$ cat config.mk
export PLATFORM = ihp-sg13g2
export DESIGN_NAME = key_conditioner
export DESIGN_NICKNAME = d
export VERILOG_FILES = /design/src/rtl/key_conditioner.sv
export SDC_FILE = /design/constraint.sdc
export NUM_CORES = 1
export LEC_CHECK = 0
export ABC_AREA = 0
export ABC_CLOCK_PERIOD_IN_PS = 3100
export BUFFER_PORTS_ARGS = -buffer_cell sg13g2_buf_2
export CAP_MARGIN = 20
export CORE_UTILIZATION = 54
export DETAILED_ROUTE_END_ITERATION = 10
export GPL_TIMING_DRIVEN = 0
export PLACE_DENSITY = 0.72
export SLEW_MARGIN = 15
export SYNTH_ARGS = -nofsm -noshare
export SYNTH_HDL_FRONTEND = slang
export SYNTH_SLANG_ARGS = --single-unit
$ cat constraint.sdc
create_clock -name clk -period 3.1 [get_ports clk]
set_input_delay 0.465 -clock clk [delete_from_list [all_inputs] [get_ports clk]]
set_output_delay 0.465 -clock clk [all_outputs]
set_load 0.02 [all_outputs]
$ cat src/rtl/key_conditioner.sv
// rtl/key_conditioner.sv - per-channel push-button synchroniser, debouncer and edge/long-press detector
module key_conditioner #(
    parameter int NUM_KEYS        = 2,
    parameter bit ACTIVE_LOW      = 1'b1,
    parameter int DEBOUNCE_CYCLES = 250000,
    parameter int HOLD_CYCLES     = 50000000
) (
    input  logic                clk,
    input  logic                rst,
    input  logic [NUM_KEYS-1:0] key_raw,
    output logic [NUM_KEYS-1:0] key_level,
    output logic [NUM_KEYS-1:0] key_press,
    output logic [NUM_KEYS-1:0] key_release,
    output logic [NUM_KEYS-1:0] key_held
);

    localparam int MAX_CYCLES = (DEBOUNCE_CYCLES > HOLD_CYCLES) ? DEBOUNCE_CYCLES : HOLD_CYCLES;
    localparam int CW         = (MAX_CYCLES < 1) ? 1 : $clog2(MAX_CYCLES + 1);

    localparam logic [CW-1:0] D_LAST  = CW'(DEBOUNCE_CYCLES - 1);
    localparam logic [CW-1:0] H_LAST  = CW'((HOLD_CYCLES == 0) ? 0 : HOLD_CYCLES - 1);
    localparam logic [CW-1:0] CNT_MAX = {CW{1'b1}};
    localparam bit            HOLD_EN = (HOLD_CYCLES != 0);

    typedef enum logic [1:0] {
        IDLE         = 2'd0,
        PRESS_WAIT   = 2'd1,
        PRESSED      = 2'd2,
        RELEASE_WAIT = 2'd3
    } state_t;

    function automatic logic [CW-1:0] sat_inc(input logic [CW-1:0] v);
        return (v == CNT_MAX) ? v : v + CW'(1);
    endfunction

    for (genvar g = 0; g < NUM_KEYS; g++) begin : g_chan
        logic [1:0]    sync_q, sync_d;
        state_t        state_q, state_d;
        logic [CW-1:0] dcnt_q, dcnt_d;
        logic [CW-1:0] hcnt_q, hcnt_d;
        logic          level_q, level_d;
        logic          press_q, press_d;
        logic          release_q, release_d;
        logic          held_q, held_d;
        logic [3:0]    out_q, out_d;
        logic          s;

        // sync_q[1] is the synchronised, normalised (pressed = 1) sample
        assign s = sync_q[1];

        always_comb begin
            sync_d    = {sync_q[0], key_raw[g] ^ ACTIVE_LOW};
            state_d   = state_q;
            dcnt_d    = dcnt_q;
            hcnt_d    = hcnt_q;
            level_d   = level_q;
            held_d    = held_q;
            press_d   = 1'b0;
            release_d = 1'b0;
            case (state_q)
                IDLE: begin
                    if (s) begin
                        state_d = PRESS_WAIT;
                        dcnt_d  = '0;
                    end
                end
                PRESS_WAIT: begin
                    if (!s) begin
                        state_d = IDLE;
                    end else if (dcnt_q == D_LAST) begin
                        state_d = PRESSED;
                        level_d = 1'b1;
                        press_d = 1'b1;
                        hcnt_d  = '0;
                    end else begin
                        dcnt_d = sat_inc(dcnt_q);
                    end
                end
                PRESSED: begin
                    if (!s) begin
                        state_d = RELEASE_WAIT;
                        dcnt_d  = '0;
                    end else if (HOLD_EN && (hcnt_q == H_LAST)) begin
                        held_d = 1'b1;
                    end else begin
                        hcnt_d = sat_inc(hcnt_q);
                    end
                end
                RELEASE_WAIT: begin
                    // a bounce back to pressed keeps hcnt so the hold time is not restarted
                    if (s) begin
                        state_d = PRESSED;
                    end else if (dcnt_q == D_LAST) begin
                        state_d   = IDLE;
                        level_d   = 1'b0;
                        held_d    = 1'b0;
                        release_d = 1'b1;
                    end else begin
                        dcnt_d = sat_inc(dcnt_q);
                    end
                end
                default: state_d = IDLE;
            endcase
            out_d = {held_q, release_q, press_q, level_q};
        end

        always_ff @(posedge clk or posedge rst) begin
            if (rst) begin
                sync_q    <= 2'b00;
                state_q   <= IDLE;
                dcnt_q    <= '0;
                hcnt_q    <= '0;
                level_q   <= 1'b0;
                press_q   <= 1'b0;
                release_q <= 1'b0;
                held_q    <= 1'b0;
                out_q     <= 4'b0000;
            end else begin
                sync_q    <= sync_d;
                state_q   <= state_d;
                dcnt_q    <= dcnt_d;
                hcnt_q    <= hcnt_d;
                level_q   <= level_d;
                press_q   <= press_d;
                release_q <= release_d;
                held_q    <= held_d;
                out_q     <= out_d;
            end
        end

        assign key_level[g]   = out_q[0];
        assign key_press[g]   = out_q[1];
        assign key_release[g] = out_q[2];
        assign key_held[g]    = out_q[3];
    end

endmodule

$ cat ihp-sg13g2_excerpts/config.mk
# Some lines of ihp-sg13g2/config.mk
# A value set with ?= is a default, which the design's own settings replace.
export DONT_USE_CELLS += \
sg13g2_lgcp_1 \
sg13g2_sighold \
sg13g2_slgcp_1 \
sg13g2_dfrbp_2
export IO_PLACER_V ?= Metal2
export IO_PLACER_H ?= Metal3
export CORE_MARGIN ?= 17.5
export PLACE_DENSITY ?= 0.65
export MIN_ROUTING_LAYER    ?= Metal2
export MAX_ROUTING_LAYER    ?= Metal5
$ cat ihp-sg13g2_excerpts/tech.lef
# Some lines of ihp-sg13g2/lef/sg13g2_tech.lef
LAYER Metal2
  TYPE ROUTING ;
  DIRECTION VERTICAL ;
  PITCH 0.48 ;
  WIDTH 0.20 ;
END Metal2
LAYER Metal3
  TYPE ROUTING ;
  DIRECTION HORIZONTAL ;
  PITCH 0.42 ;
  WIDTH 0.20 ;
END Metal3
LAYER Metal4
  TYPE ROUTING ;
  DIRECTION VERTICAL ;
  PITCH 0.48 ;
  WIDTH 0.20 ;
END Metal4
LAYER Metal5
  TYPE ROUTING ;
  DIRECTION HORIZONTAL ;
  PITCH 0.42 ;
  WIDTH 0.20 ;
END Metal5
# Some lines of ihp-sg13g2/lef/sg13g2_stdcell.lef
SITE CoreSite
  CLASS CORE ;
  SIZE 0.48 BY 3.78 ;
END CoreSite
$ cat ihp-sg13g2_excerpts/setRC.tcl
# Some lines of ihp-sg13g2/setRC.tcl
# kohm/um and pF/um, for estimates until the routed wires are extracted.
set_layer_rc -layer Metal2 -resistance 2.53519E-03 -capacitance 1.69121E-04
set_layer_rc -layer Metal3 -resistance 1.54329E-03 -capacitance 1.82832E-04
set_layer_rc -layer Metal4 -resistance 6.31424E-04 -capacitance 1.66454E-04
set_layer_rc -layer Metal5 -resistance 6.84051E-04 -capacitance 8.57431E-05
set_wire_rc -signal -resistance 2.07259E-03 -capacitance 1.73072E-04
set_wire_rc -clock -resistance 2.48603E-03 -capacitance 1.44812E-04
$ cat ihp-sg13g2_excerpts/cells.lib
/* Excerpt of the cell library that the flow read, with its values unchanged. It holds, for a
   selection of cell families, the type with the most total area after synthesis of run 1. Some
   cells of the worst setup path after layout of run 1 are included. Some of that path's arcs have
   their delay table, in full. The other tables are samples, cut to their first index points.
   Everything else is left out. */
/* ihp-sg13g2/lib/sg13g2_stdcell_typ_1p20V_25C.lib */
library (sg13g2_stdcell_typ_1p20V_25C) {
  delay_model : table_lookup;
  capacitive_load_unit (1,pf);
  leakage_power_unit : "1pW";
  time_unit : "1ns";
  voltage_unit : "1V";
  nom_temperature : 25;
  nom_voltage : 1.2;
  operating_conditions (sg13g2_stdcell_typ_1p20V_25C) {
    process : 1;
    temperature : 25;
    voltage : 1.2;
  }
  power_lut_template (POWER_7x7ds1) {
    variable_1 : input_transition_time;
    variable_2 : total_output_net_capacitance;
  }
  lu_table_template (TIMING_DELAY_7x7ds1) {
    variable_1 : input_net_transition;
    variable_2 : total_output_net_capacitance;
  }
  power_lut_template (passive_POWER_7x1ds1) {
    variable_1 : input_transition_time;
  }
  cell (sg13g2_a21oi_1) {
    area : 9.072;
    cell_leakage_power : 114.477;
    pin (Y) {
      direction : "output";
      function : "!((A1*A2)+B1)";
      max_capacitance : 0.3;
    }
    pin (A1) {
      direction : "input";
      capacitance : 0.00301392;
      rise_capacitance : 0.00298592;
      fall_capacitance : 0.00304192;
    }
    pin (A2) {
      direction : "input";
      capacitance : 0.00304949;
      rise_capacitance : 0.00309582;
      fall_capacitance : 0.00300316;
    }
    pin (B1) {
      direction : "input";
      capacitance : 0.00287829;
      rise_capacitance : 0.0029488;
      fall_capacitance : 0.00280779;
    }
  }
  cell (sg13g2_dfrbpq_1) {
    area : 48.9888;
    cell_leakage_power : 510.516;
    pin (Q) {
      direction : "output";
      function : "IQ";
      max_capacitance : 0.3;
      timing () {
        related_pin : "CLK";
        timing_sense : non_unate;
        timing_type : rising_edge;
        cell_rise (TIMING_DELAY_7x7ds1) {
          index_1 ("0.0186, 0.0966, 0.174, 0.3294, 0.6408, 1.263, 2.5074");
          index_2 ("0.001, 0.0234, 0.039, 0.0648, 0.108, 0.18, 0.3");
          values ( \
            "0.156312, 0.221556, 0.264872, 0.336742, 0.456284, 0.655461, 0.98727", \
            "0.193883, 0.259702, 0.303134, 0.374646, 0.494267, 0.693571, 1.02603", \
            "0.219552, 0.28525, 0.328671, 0.400172, 0.519756, 0.718981, 1.05283", \
            "0.258003, 0.323679, 0.367198, 0.438686, 0.558207, 0.75734, 1.0894", \
            "0.313349, 0.378983, 0.422406, 0.494019, 0.613563, 0.812697, 1.14462", \
            "0.389671, 0.455303, 0.498808, 0.570266, 0.689911, 0.889149, 1.22102", \
            "0.492522, 0.55849, 0.601935, 0.673454, 0.793027, 0.992345, 1.32417" \
          );
        }
      }
    }
    pin (CLK) {
      direction : "input";
      capacitance : 0.00276968;
      rise_capacitance : 0.00296935;
      fall_capacitance : 0.00253673;
      internal_power () {
        rise_power (passive_POWER_7x1ds1) {
          index_1 ("0.0186, 0.0966");
          values ( \
            "0.0110468, 0.0106605" \
          );
        }
      }
    }
    pin (D) {
      direction : "input";
      capacitance : 0.00141962;
      rise_capacitance : 0.00140953;
      fall_capacitance : 0.00142972;
    }
    pin (RESET_B) {
      direction : "input";
      capacitance : 0.00508666;
      rise_capacitance : 0.00509659;
      fall_capacitance : 0.00507838;
    }
    ff (IQ,IQN) {
      clear : "RESET_B'";
      clocked_on : "CLK";
      next_state : "D";
    }
  }
  cell (sg13g2_nand3_1) {
    area : 9.072;
    cell_leakage_power : 87.1848;
    pin (Y) {
      direction : "output";
      function : "!(A*B*C)";
      max_capacitance : 0.3;
      internal_power () {
        related_pin : "C";
        rise_power (POWER_7x7ds1) {
          index_1 ("0.0186, 0.0966");
          index_2 ("0.001, 0.0234");
          values ( \
            "0.00232837, 0.00234017", \
            "0.00211818, 0.00223454" \
          );
        }
      }
    }
    pin (A) {
      direction : "input";
      capacitance : 0.00287977;
      rise_capacitance : 0.00291574;
      fall_capacitance : 0.0028438;
    }
    pin (B) {
      direction : "input";
      capacitance : 0.00300949;
      rise_capacitance : 0.00311491;
      fall_capacitance : 0.00290407;
    }
    pin (C) {
      direction : "input";
      capacitance : 0.00297917;
      rise_capacitance : 0.00310025;
      fall_capacitance : 0.00285809;
    }
  }
  cell (sg13g2_nand4_1) {
    area : 10.8864;
    pin (Y) {
      direction : "output";
      function : "!(A*B*C*D)";
      max_capacitance : 0.3;
      timing () {
        related_pin : "B";
        timing_sense : negative_unate;
        timing_type : combinational;
        cell_fall (TIMING_DELAY_7x7ds1) {
          index_1 ("0.0186, 0.0966, 0.174, 0.3294, 0.6408, 1.263, 2.5074");
          index_2 ("0.001, 0.0234, 0.039, 0.0648, 0.108, 0.18, 0.3");
          values ( \
            "0.0712232, 0.249198, 0.371532, 0.573904, 0.912287, 1.4768, 2.41725", \
            "0.0971045, 0.281225, 0.404159, 0.607289, 0.945852, 1.51009, 2.45048", \
            "0.115536, 0.311595, 0.435433, 0.638403, 0.97753, 1.54208, 2.48256", \
            "0.142168, 0.366828, 0.495835, 0.701153, 1.0408, 1.60588, 2.54714", \
            "0.179651, 0.458491, 0.602686, 0.821321, 1.16821, 1.73442, 2.67545", \
            "0.235331, 0.597597, 0.774187, 1.02576, 1.4034, 1.98936, 2.93715", \
            "0.322433, 0.80121, 1.02814, 1.34115, 1.78887, 2.44142, 3.4374" \
          );
        }
      }
    }
    pin (A) {
      direction : "input";
      capacitance : 0.00287103;
      rise_capacitance : 0.00290247;
      fall_capacitance : 0.00283958;
    }
    pin (B) {
      direction : "input";
      capacitance : 0.00301034;
      rise_capacitance : 0.00310698;
      fall_capacitance : 0.00291369;
    }
    pin (C) {
      direction : "input";
      capacitance : 0.00302907;
      rise_capacitance : 0.00313842;
      fall_capacitance : 0.00291972;
    }
    pin (D) {
      direction : "input";
      capacitance : 0.00299934;
      rise_capacitance : 0.00312127;
      fall_capacitance : 0.00287742;
    }
  }
  cell (sg13g2_o21ai_1) {
    area : 9.072;
    cell_leakage_power : 126.64;
    pin (Y) {
      direction : "output";
      function : "!((A1+A2)*B1)";
      max_capacitance : 0.3;
    }
    pin (A1) {
      direction : "input";
      capacitance : 0.00337155;
      rise_capacitance : 0.00346418;
      fall_capacitance : 0.00327892;
    }
    pin (A2) {
      direction : "input";
      capacitance : 0.0033406;
      rise_capacitance : 0.00352754;
      fall_capacitance : 0.00315366;
    }
    pin (B1) {
      direction : "input";
      capacitance : 0.00320963;
      rise_capacitance : 0.00329962;
      fall_capacitance : 0.00311964;
    }
  }
}
# Cells and area after synthesis of run 1, for the excerpt's cell types
# synth_cell_usage
lib_cell,count,area_um2
dfrbpq_1,128,6270.6
nand3_1,89,807.4
a21oi_1,67,607.8
nand4_1,53,577.0
o21ai_1,55,499.0
types not in the excerpt (33),533,5240.6
all cells,925,14002.3

# Worst setup path after layout of run 1, arc by arc
# Loads are pin plus wire capacitance. Wire resistance can move a delay away from a plain table lookup.
# layout_launch
path_type,register -> register
launch_clk_at_ns,0.3756
# layout_arcs
lib_cell,arc,edges,input_wire_delay_ns,input_slew_ns,fanout,output_load_pF,arc_delay_ns
dfrbpq_1,CLK -> Q,rise -> rise,0.0000,0.0218,1,0.0095,0.1826
buf_8,A -> X,rise -> rise,0.0001,0.0482,2,0.0075,0.0727
buf_1,A -> X,rise -> rise,0.0001,0.0189,8,0.0298,0.1332
nand4_1,B -> Y,rise -> fall,0.0004,0.1273,2,0.0134,0.2093
nor4_2,C -> Y,fall -> rise,0.0002,0.1826,5,0.0232,0.2715
nand4_1,C -> Y,rise -> fall,0.0002,0.2535,1,0.0042,0.1654
buf_4,A -> X,fall -> fall,0.0000,0.1051,3,0.0162,0.1132
buf_1,A -> X,fall -> fall,0.0002,0.0296,8,0.0444,0.1588
nand4_1,D -> Y,fall -> rise,0.0013,0.1421,1,0.0050,0.0948
buf_4,A -> X,rise -> rise,0.0000,0.0744,2,0.0125,0.1102
buf_1,A -> X,rise -> rise,0.0001,0.0318,8,0.0439,0.1775
buf_8,A -> X,rise -> rise,0.0010,0.1836,3,0.0215,0.1288
buf_1,A -> X,rise -> rise,0.0002,0.0317,8,0.0494,0.1930
a21oi_1,B1 -> Y,rise -> fall,0.0008,0.2056,1,0.0032,0.0693
a21o_1,B1 -> X,fall -> fall,0.0000,0.0622,1,0.0022,0.1117
# layout_capture
t_arrival_ns,2.5722
required_time_ns,3.3629
slack_ns,0.7907

==> impl_metrics.env, run 1 <==
export IMPL_antenna_found_initial=0
export IMPL_cts_root_buffer="buf_8"
export IMPL_drc=0
export IMPL_maxCapViolCount=0
export IMPL_drv_slew=0
export IMPL_clock_fmax_ghz=0.433
export IMPL_drtIter0Drc=393
export IMPL_cts_tree="built"
export IMPL_syn_inst=925
export IMPL_layout_common_cells="128 x dfrbpq_1, 101 x buf_1, 89 x nand3_1, 79 x inv_1, 71 x nand2_1"
export IMPL_slowest_delay_ns=0.27
export IMPL_overflow=0
export IMPL_endpoint_kind="flip-flop"
export IMPL_finalSetupViolations=0
export IMPL_rows=42
export IMPL_start_util=0.550
export IMPL_wl_um=25000
export IMPL_worst_pin_slew_ns=0.394
export IMPL_rsz0062_at_grt="no"
export IMPL_fin_crit_sh=0.745
export IMPL_syn_nets=929
export IMPL_hold_buffers=0
export IMPL_holdPathStages=2
export IMPL_wl_per_cell_um=23.9
export IMPL_postCtsSetupRepairBufs=0
export IMPL_grt_pass1_vias=6645
export IMPL_crit_arrival_ns=2.57
export IMPL_syn_to_final_growth_pct=14.5
export IMPL_fin_util=0.630
export IMPL_path_common_cell="buf_1"
export IMPL_grt_max_degree=17
export IMPL_use_metal3=0.137
export IMPL_cp_depth=14
export IMPL_vias=6880
export IMPL_synth_top_area_cell="dfrbpq_1"
export IMPL_skew_ns=0.0305
export IMPL_status="finished with violations"
export IMPL_dp_hpwl_um=17800
export IMPL_synth_seq_area_share=0.448
export IMPL_ys_flop_type="dfrbpq_1"
export IMPL_grtUsagemetal4=0
export IMPL_tap_cells=0
export IMPL_synth_avg_cell_area_um2=15.1
export IMPL_use_metal2=0.222
export IMPL_die_area_um2=38400
export IMPL_drive_gt1_frac=0.134
export IMPL_cp_start_kind="flip-flop"
export IMPL_h_tree_depth=5
export IMPL_ff2ff_path_depth=14
export IMPL_drv_fanout=1
export IMPL_path_class="flip-flop to flip-flop"
export IMPL_total_power_mw=4.57
export IMPL_antenna_left=0
export IMPL_critPathTopFamily="buffers and inverters"
export IMPL_power_leakage_nw=695
export IMPL_finalCriticalPeriod_ns=2.31
export IMPL_clock_latency_ns=0.38
export IMPL_violations="max-fanout violations"
export IMPL_synth_area_leaders="dfrbpq_1 45%, nand3_1 5.8%, a21oi_1 4.3%, nand4_1 4.1%, nand2_1 3.7%"
export IMPL_crit_required_ns=3.36
export IMPL_fp_dieH_um=196
export IMPL_grt_busiest_layer="Metal2"
export IMPL_power_density_nw_per_um2=285
export IMPL_track_usage=0.0874
export IMPL_path_buf_inv=8
export IMPL_slowest_stage="nor4_2"
export IMPL_synth_area_um2=14000
export IMPL_cp_cell_sequence="buf_8 -> buf_1 -> nand4_1 -> nor4_2 -> nand4_1 -> buf_4 -> buf_1 -> nand4_1 -> buf_4 -> buf_1 -> buf_8 -> buf_1 -> a21oi_1 -> a21o_1"
export IMPL_irDropWorstVdd_uv=9210
export IMPL_grt_pass1_wl_um=40600
export IMPL_core_area_um2=25500
export IMPL_dr_pass1_iters=4
export IMPL_cts_buffer_depth=3
export IMPL_ioPinCount=12
export IMPL_timing_hold_violations_final=0
export IMPL_final_common_cell="dfrbpq_1"
export IMPL_cts_resized=0
export IMPL_die_w_um=196
export IMPL_synth_seq_cells=128
export IMPL_cts_made_buffers=49
export IMPL_worstHoldPathType="input pin to flip-flop"
export IMPL_place_gp_congestion=0.441
export IMPL_synth_warnings=1
export IMPL_path_clk_slew_ns=0.02
export IMPL_numClockSinks=128
export IMPL_slew_headroom=0.843
export IMPL_antenna_cells=0
export IMPL_ys_types=38
export IMPL_synth_top_cell_area_share=0.448
export IMPL_worstPathMaxFanout=8
export IMPL_final_nets=1049
export IMPL_port_buffers=11
export IMPL_via_per_inst=6.60
stage by stage:
stage	TNS (ns)	hold slack (ns)	setup WS [ns]	cells	instance area (um2)
floorplan	0	0.184	0.238	925	14000
global placement	-90.15	0.184	-0.745	936	14100
detailed placement	0	0.184	0.812	994	14500
CTS	0	0.179	0.801	1043	16000
global route	0	0.108	0.627	1043	16000
finish	0	0.186	0.791	1043	16000
report_power, final:
| group | total (mW) | switching, mW | internal, mW |
|---|---|---|---|
| combinational | 0.135 | 0.0812 | 0.0536 |
| sequential | 2.28 | 0.0123 | 2.27 |
| clock | 2.15 | 0.621 | 1.53 |
| total | 4.57 | 0.715 | 3.85 |
cell families after synthesis:
group                  after synthesis  synth area share
AO/OA/AOI/OAI                      170             0.118
XOR/XNOR                             3           0.00311
buffers and inverters              181             0.115
flip-flops                         128             0.448
multiplexers                         8            0.0105
AND/OR/NAND/NOR                    435             0.305
state kept, by name, indices dropped and copies added (netlist names):
| register | count |
|---|---|
| g_chan.dcnt_q | 52 |
| g_chan.hcnt_q | 52 |
| g_chan.out_q | 8 |
| g_chan.state_q | 4 |
| g_chan.sync_q | 4 |
| g_chan.held_q | 2 |
| g_chan.level_q | 2 |
| g_chan.press_q | 2 |
| g_chan.release_q | 2 |
worst paths after layout:
path | startpoint | endpoint | slack (ns)
worst max-delay path | g_chan[1].dcnt_q[9]$_DFFE_PP0P_ | g_chan[1].dcnt_q[8]$_DFFE_PP0P_ | 0.79
worst min-delay path | key_raw[0] | g_chan[0].sync_q[0]$_DFF_PP0_ | 0.19
worst max register to register | g_chan[1].dcnt_q[9]$_DFFE_PP0P_ | g_chan[1].dcnt_q[8]$_DFFE_PP0P_ | 0.79
worst min register to register | g_chan[0].press_q$_DFF_PP0_ | g_chan[0].out_q[1]$_DFF_PP0_ | 0.19
max in group asynchronous | rst | g_chan[0].hcnt_q[4]$_DFFE_PP0P_ | 1.99
min in group asynchronous | rst | g_chan[1].hcnt_q[9]$_DFFE_PP0P_ | 0.50
layer usage:
metal   up-vias  wire, um
Metal5        -         0
Metal4        0       699
Metal3      161     10900
Metal2     3140     13300
Metal1     3579         -
synthesized netlist by cell type (7+ instances only):
library cell	number
a21o_1	13
a21oi_1	67
a22oi_1	33
and2_1	27
and3_1	10
and4_1	13
buf_1	43
buf_2	31
buf_4	9
buf_8	17
dfrbpq_1	128
inv_1	79
mux2_1	7
nand2_1	71
nand2b_1	15
nand3_1	89
nand3b_1	10
nand4_1	53
nor2_1	49
nor2b_1	9
nor3_1	20
nor4_1	18
nor4_2	9
o21ai_1	55
or2_1	10
or3_1	10
or4_1	11
area by class of cell:
| cell class | count | area (um2) |
|---|---|---|
| plain buffers | 101 | 1170 |
| fillers | 1290 | 9420 |
| repair buffers | 69 | 521 |
| inverters | 80 | 441 |
| multi-input cells | 616 | 6120 |
| clock buffers | 49 | 1500 |
| flip-flops and latches | 128 | 6270 |
No activity file was read; power rests on OpenSTA's default activity.
==> run 2, diff against run 1 <==
ABC_CLOCK_PERIOD_IN_PS = 2000   (was 3100)
PLACE_DENSITY = 0.75   (was 0.72)
clock period = 2 ns   (was 3.1 ns; I/O delays follow)
==> run 2 against run 1 <==
  * Critical path type unchanged
  * The run still ends with max-fanout violations unresolved
  * Combinational power increased by 56%
  * Global-route usage about the same
  * Largest cell class unchanged
  * Total power increased by 55%
==> impl_metrics.env, run 2 (same netlist as run 1, synthesis figures left out) <==
export IMPL_layout_common_cells="128 x dfrbpq_1, 99 x buf_1, 89 x nand3_1, 78 x inv_1, 71 x nand2_1"
export IMPL_drc=0
export IMPL_cts_root_buffer="buf_8"
export IMPL_final_common_cell="dfrbpq_1"
export IMPL_skew_ns=0.00548
export IMPL_slew_headroom=0.850
export IMPL_final_nets=1054
export IMPL_drtIter0Drc=448
export IMPL_pwr_share_seq=0.501
export IMPL_min_from="key_raw[1]"
export IMPL_wl_per_cell_um=24.0
export IMPL_antenna_found_initial=0
export IMPL_overflow=0
export IMPL_power_density_nw_per_um2=439
export IMPL_timing_hold_violations_final=0
export IMPL_die_area_um2=38400
export IMPL_worstHoldPathType="input pin to flip-flop"
export IMPL_maxCapViolCount=0
export IMPL_endpoint_kind="flip-flop"
export IMPL_crit_required_ns=2.25
export IMPL_via_per_inst=6.67
export IMPL_seq_area_um2=6270
export IMPL_drive_gt1_frac=0.142
export IMPL_min_to="g_chan[1].sync_q[0]$_DFF_PP0_"
export IMPL_status="finished with violations"
export IMPL_power_leakage_nw=689
export IMPL_largest_registers="g_chan.dcnt_q (52), g_chan.hcnt_q (52), g_chan.out_q (8)"
export IMPL_dr_pass1_iters=7
export IMPL_fillers=1298
export IMPL_numClockSinks=128
export IMPL_irDropWorstVdd_uv=8790
export IMPL_fin_cells=1048
export IMPL_fin_util=0.632
export IMPL_h_tree_depth=5
export IMPL_grt_pass1_vias=6611
export IMPL_timing_rr_start="g_chan[1].dcnt_q[9]$_DFFE_PP0P_"
export IMPL_syn_to_final_growth_pct=14.9
export IMPL_holdWs_ns=0.0371
export IMPL_worstPathMaxFanout=8
export IMPL_reg2reg_to="g_chan[1].dcnt_q[8]$_DFFE_PP0P_"
export IMPL_finalCriticalPeriod_ns=1.92
export IMPL_cts_buffer_depth=3
export IMPL_vias=6993
export IMPL_holdPathStages=2
export IMPL_power_frac_clock=0.469
export IMPL_core_area_um2=25500
export IMPL_wl_um=25100
export IMPL_power_switching_mw=1.09
export IMPL_dp_hpwl_um=17700
export IMPL_clock_fmax_ghz=0.520
export IMPL_antenna_cells=0
export IMPL_antenna_left=0
export IMPL_track_usage=0.0875
export IMPL_path_clk_slew_ns=0.02
export IMPL_multiInputGateArea_um2=6130
export IMPL_violations="max-fanout violations"
export IMPL_cts_tree="built"
export IMPL_drv_slew=0
export IMPL_total_power_mw=7.06
export IMPL_ff2ff_path_depth=14
export IMPL_tap_cells=0
export IMPL_p_int_mw=5.97
export IMPL_crit_arrival_ns=2.17
export IMPL_cp_start_kind="flip-flop"
export IMPL_ioPinCount=12
export IMPL_start_util=0.550
export IMPL_worst_pin_slew_ns=0.377
export IMPL_p_sw_frac=0.154
export IMPL_port_buffers=11
export IMPL_fin_crit_sh=0.961
export IMPL_r2r_setup_slack_ns=0.08
export IMPL_place_gp_congestion=0.451
export IMPL_rows=42
export IMPL_grt_max_degree=17
export IMPL_die_w_um=196
export IMPL_finalSetupViolations=0
export IMPL_grt_pass1_wl_um=40300
export IMPL_clock_latency_ns=0.37
export IMPL_postPlaceCellArea_um2=14500
export IMPL_drv_fanout=1
export IMPL_hold_buffers=0
export IMPL_path_class="flip-flop to flip-flop"
export IMPL_cts_made_buffers=49
export IMPL_fp_dieH_um=196
export IMPL_comb_power_share=0.030
export IMPL_post_place_cells=992
export IMPL_design_area_um2=16100
run 2: changes by cell type in the layout (fill, tap and decap cells not counted), sizes merged:
| cell | previous run | this run |
|---|---|---|
| buf | 219 | 224 |
run 2: layout make-up:
type / count / share of cell area
Sequential cell: 128 / 0.390
Multi-Input combinational cell: 616 / 0.381
Buffer: 101 / 0.0727
Timing Repair Buffer: 74 / 0.0357
Inverter: 80 / 0.0275
Clock buffer: 49 / 0.0935
run 2: worst max-delay path by stage:
stage                                         start                              end  slack [ns]  cells after the start
global placement                                rst  g_chan[1].hcnt_q[1]$_DFFE_PP0P_       -0.16                      2
CTS                 g_chan[1].dcnt_q[9]$_DFFE_PP0P_  g_chan[1].dcnt_q[8]$_DFFE_PP0P_       0.001                     14
finish              g_chan[1].dcnt_q[9]$_DFFE_PP0P_  g_chan[1].dcnt_q[8]$_DFFE_PP0P_        0.08                     14
global route        g_chan[1].dcnt_q[9]$_DFFE_PP0P_  g_chan[1].dcnt_q[8]$_DFFE_PP0P_       -0.04                     14
floorplan                                       rst  g_chan[0].dcnt_q[0]$_DFFE_PP0P_        0.37                      1
detailed placement  g_chan[1].dcnt_q[9]$_DFFE_PP0P_  g_chan[1].dcnt_q[8]$_DFFE_PP0P_       -0.27                     14
run 2: metal layers:
| layer | up-vias | part of all wire | wire length [um] | GRT usage |
|---|---|---|---|---|
| Metal2 | 3157 | 0.51 | 12800 | 0.224 |
| Metal4 | 4 | 0.053 | 1330 | 0.00185 |
| Metal3 | 245 | 0.43 | 10900 | 0.134 |
| Metal1 | 3587 | - | - | - |
| Metal5 | - | 0.00084 | 21 | 0 |
run 2: per-stage QoR:
| stage | setup TNS (ns) | setup slack (ns) |
|---|---|---|
| 6_report | 0 | 0.0784 |
| 5_1_grt | -0.0401 | -0.0401 |
| 4_1_cts | 0 | 0.00134 |
| 3_5_place_dp | -1.68 | -0.268 |
| 3_3_place_gp | -15.80 | -0.156 |
| 2_1_floorplan | 0 | 0.371 |
run 2: repair_timing:
item | CTS | global route
pin swaps | 2 | 4
setup buffers | 1 | 6
cloned | 0 | 0
resized for setup | 3 | 6
endpoints found under the setup margin | 9 | 27
run 2: critical path, cell delays in order, from the launching register on:
cell	delay, ns
dfrbpq_1	0.18
buf_8	0.07
buf_2	0.10
nand4_1	0.20
nor4_2	0.18
nand4_1	0.15
buf_4	0.11
buf_2	0.12
nand4_1	0.07
buf_4	0.11
buf_2	0.13
buf_8	0.10
buf_4	0.11
a21oi_1	0.04
a21o_1	0.11
run 2: power by group through the flow:
stage	Clock, mW	Sequential, mW	Combinational (mW)
floorplan	0	3.56	0.148
global placement	0	3.57	0.186
detailed placement	0	3.56	0.211
CTS	3.34	3.54	0.211
global route	3.47	3.54	0.232
finish	3.31	3.54	0.210
==> run 3, diff against run 2 <==
ABC_AREA = 1   (was 0)
==> run 3 against run 2 <==
  * The run ends with max-fanout violations, negative setup slack unresolved
  * Critical path type unchanged
  * Design area is 7.2% higher
  * Non-clock buffer count rose by 55
  * Flip-flop and latch count did not move
==> impl_metrics.env, run 3 <==
export IMPL_top_layer="Metal4"
export IMPL_worstSetupStartpoint="g_chan[1].hcnt_q[0]$_DFFE_PP0P_"
export IMPL_cts_buffer_depth=3
export IMPL_synth_top_area_cell="dfrbpq_1"
export IMPL_reg2reg_to="g_chan[1].hcnt_q[24]$_DFFE_PP0P_"
export IMPL_synthMuxAreaShare=0
export IMPL_drv_slew=0
export IMPL_antenna_cells=0
export IMPL_synth_top_cell_area_share=0.469
export IMPL_rows=41
export IMPL_ys_types=29
export IMPL_drtIter0Drc=471
export IMPL_slowest_stage="dfrbpq_2"
export IMPL_grt_pass1_vias=6771
export IMPL_fillers=1038
export IMPL_power_density_nw_per_um2=407
export IMPL_final_common_cell="nand2_1"
export IMPL_antenna_left=0
export IMPL_fp_dieH_um=192
export IMPL_crit_required_ns=2.25
export IMPL_path_clk_slew_ns=0.03
export IMPL_post_place_cells=1004
export IMPL_fin_cells=1192
export IMPL_post_synth_top_count_cell="nand2_1"
export IMPL_syn_nets=950
export IMPL_syn_to_final_growth_pct=29.2
export IMPL_timing_rr_start="g_chan[1].hcnt_q[0]$_DFFE_PP0P_"
export IMPL_vias=7117
export IMPL_ff2ff_path_depth=22
export IMPL_drive_gt1_frac=0.261
export IMPL_cts_root_buffer="buf_8"
export IMPL_drv_fanout=1
export IMPL_synth_seq_area_share=0.469
export IMPL_power_leakage_nw=587
export IMPL_numClockSinks=128
export IMPL_core_area_um2=24300
export IMPL_status="finished with violations"
export IMPL_grt_max_degree=17
export IMPL_wl_metal4_um=1960
export IMPL_die_w_um=192
export IMPL_worst_pin_slew_ns=0.345
export IMPL_worstHoldPathType="input pin to flip-flop"
export IMPL_place_gp_congestion=0.450
export IMPL_final_nets=1198
export IMPL_synth_top_cells_by_count="274 x nand2_1, 128 x dfrbpq_1, 99 x inv_1, 84 x nor2_1, 68 x nand2_2"
export IMPL_holdPathStages=2
export IMPL_tap_cells=0
export IMPL_synth_comb_area_leader="simple AND/OR/NAND/NOR gates"
export IMPL_setup_ws_ns=-0.229
export IMPL_cts_made_buffers=49
export IMPL_crit_arrival_ns=2.48
export IMPL_crit_end="g_chan[1].hcnt_q[24]$_DFFE_PP0P_"
export IMPL_cp_cell_sequence="nand2_2 -> nor2b_2 -> buf_1 -> nand2_2 -> nor2b_2 -> nand2_2 -> nor2b_2 -> nand2_2 -> nor3_2 -> nand3_1 -> nor2b_1 -> nand3_1 -> nor2b_1 -> nand2_1 -> nand3_1 -> buf_8 -> buf_16 -> nand2_2 -> buf_8 -> buf_16 -> nand2_1 -> nand2_1"
export IMPL_ys_flop_type="dfrbpq_1"
export IMPL_pre_cts_ws_ns=-0.629
export IMPL_ioPinCount=12
export IMPL_path_common_cell="nand2_2"
export IMPL_violations="max-fanout violations, negative setup slack"
export IMPL_synth_compound_area_share=0.0338
export IMPL_start_util=0.549
export IMPL_dp_hpwl_um=14900
export IMPL_via_per_inst=5.97
export IMPL_overflow=0
export IMPL_synth_seq_cells=128
export IMPL_dr_pass1_iters=5
export IMPL_wl_metal3_um=10600
export IMPL_timing_hold_violations_final=0
export IMPL_track_usage=0.0924
export IMPL_antenna_found_initial=0
export IMPL_maxCapViolCount=0
export IMPL_synthXorXnorAreaFrac=0.0337
export IMPL_fin_util=0.709
export IMPL_fin_tns_setup_ns=-5.21
export IMPL_port_buffers=11
export IMPL_syn_inst=946
export IMPL_die_area_um2=37000
export IMPL_synth_area_um2=13400
export IMPL_slew_headroom=0.863
export IMPL_largest_registers="g_chan.dcnt_q (52), g_chan.hcnt_q (52), g_chan.out_q (8)"
export IMPL_synth_avg_cell_area_um2=14.1
export IMPL_slowest_delay_ns=0.21
export IMPL_synth_warnings=1
export IMPL_drt_metal2_wl_um=14300
export IMPL_finalCriticalPeriod_ns=2.23
export IMPL_h_tree_depth=5
export IMPL_finalSetupViolations=29
export IMPL_layout_common_cells="196 x nand2_1, 166 x buf_1, 146 x nand2_2, 118 x dfrbpq_1, 94 x inv_1"
export IMPL_yosys_area_share_simple=0.388
export IMPL_cp_start_kind="flip-flop"
export IMPL_endpoint_kind="flip-flop"
export IMPL_cts_tree="built"
export IMPL_postPlaceCellArea_um2=13800
export IMPL_rsz0062_at_grt="yes"
export IMPL_clock_fmax_ghz=0.449
export IMPL_drc=0
export IMPL_path_class="flip-flop to flip-flop"
export IMPL_skew_ns=0.0146
export IMPL_irDropWorstVdd_uv=20000
export IMPL_design_area_um2=17300
export IMPL_fin_crit_sh=1.11
export IMPL_clock_latency_ns=0.38
export IMPL_wl_per_cell_um=22.5
export IMPL_r2r_setup_slack_ns=-0.23
export IMPL_wl_um=26800
export IMPL_synth_area_leaders="dfrbpq_1 47%, nand2_1 15%, nand2_2 5.5%, nor2_1 4.6%, inv_1 4.0%"
export IMPL_worstPathMaxFanout=8
export IMPL_grt_pass1_wl_um=40700
-- run 3: cell type report --
| type | count | area, um2 | area share |
|---|---|---|---|
| Inverter | 100 | 555 | 0.0322 |
| Timing Repair Buffer | 197 | 1930 | 0.112 |
| Multi-Input combinational cell | 685 | 6430 | 0.372 |
| Clock buffer | 49 | 1500 | 0.0872 |
| Buffer | 33 | 557 | 0.0323 |
| Sequential cell | 128 | 6290 | 0.364 |
-- run 3: repair_timing --
action                     4_1_cts  5_1_grt
gates cloned                     0        0
setup buffers                  126       35
resized for setup               49      129
hold buffers                     0        0
pin swaps                       25       53
hold endpoints to repair         0        0
setup endpoints to repair      104      102
-- run 3: how the worst min path moves through the flow --
stage / startpoint / end
5_1_grt: key_raw[0] / g_chan[0].sync_q[0]$_DFF_PP0_
3_5_place_dp: g_chan[0].release_q$_DFF_PP0_ / g_chan[0].out_q[2]$_DFF_PP0_
2_1_floorplan: g_chan[0].press_q$_DFF_PP0_ / g_chan[0].out_q[1]$_DFF_PP0_
3_3_place_gp: g_chan[0].press_q$_DFF_PP0_ / g_chan[0].out_q[1]$_DFF_PP0_
6_report: key_raw[0] / g_chan[0].sync_q[0]$_DFF_PP0_
4_1_cts: key_raw[0] / g_chan[0].sync_q[0]$_DFF_PP0_
-- run 3: layer usage --
metal,track usage,up-vias
Metal1,-,3601
Metal4,0.00820,0
Metal3,0.134,305
Metal5,0,-
Metal2,0.239,3211
-- run 3: cell families after synthesis --
| family | Yosys count |
|---|---|
| xor gates and xnor gates | 31 |
| AOI/OAI and AO/OA | 48 |
| and+or+nand+nor | 606 |
| buffers and inverters | 133 |
| DFF | 128 |
-- run 3: metrics by stage --
| stage | hold WS, ns | power (mW) |
|---|---|---|
| floorplan | 0.184 | 3.62 |
| finish | 0.0409 | 7.02 |
| global route | 0.0201 | 7.18 |
| detailed placement | 0.184 | 3.67 |
| global placement | 0.184 | 3.66 |
| CTS | 0.0307 | 7.01 |
-- run 3: worst max-delay path, delay by kind of cell (launching register included) --
| kind | cells | cell delay (ns) |
|---|---|---|
| buffers and inverters | 5 | 0.43 |
| and+or+nand+nor | 17 | 1.46 |
| DFF | 1 | 0.21 |
-- run 3: power by group --
part	internal, mW	total (mW)	switching, mW
Clock	2.37	3.35	0.986
Sequential	3.49	3.50	0.0137
Combinational	0.0658	0.168	0.102
Total	5.92	7.02	1.10
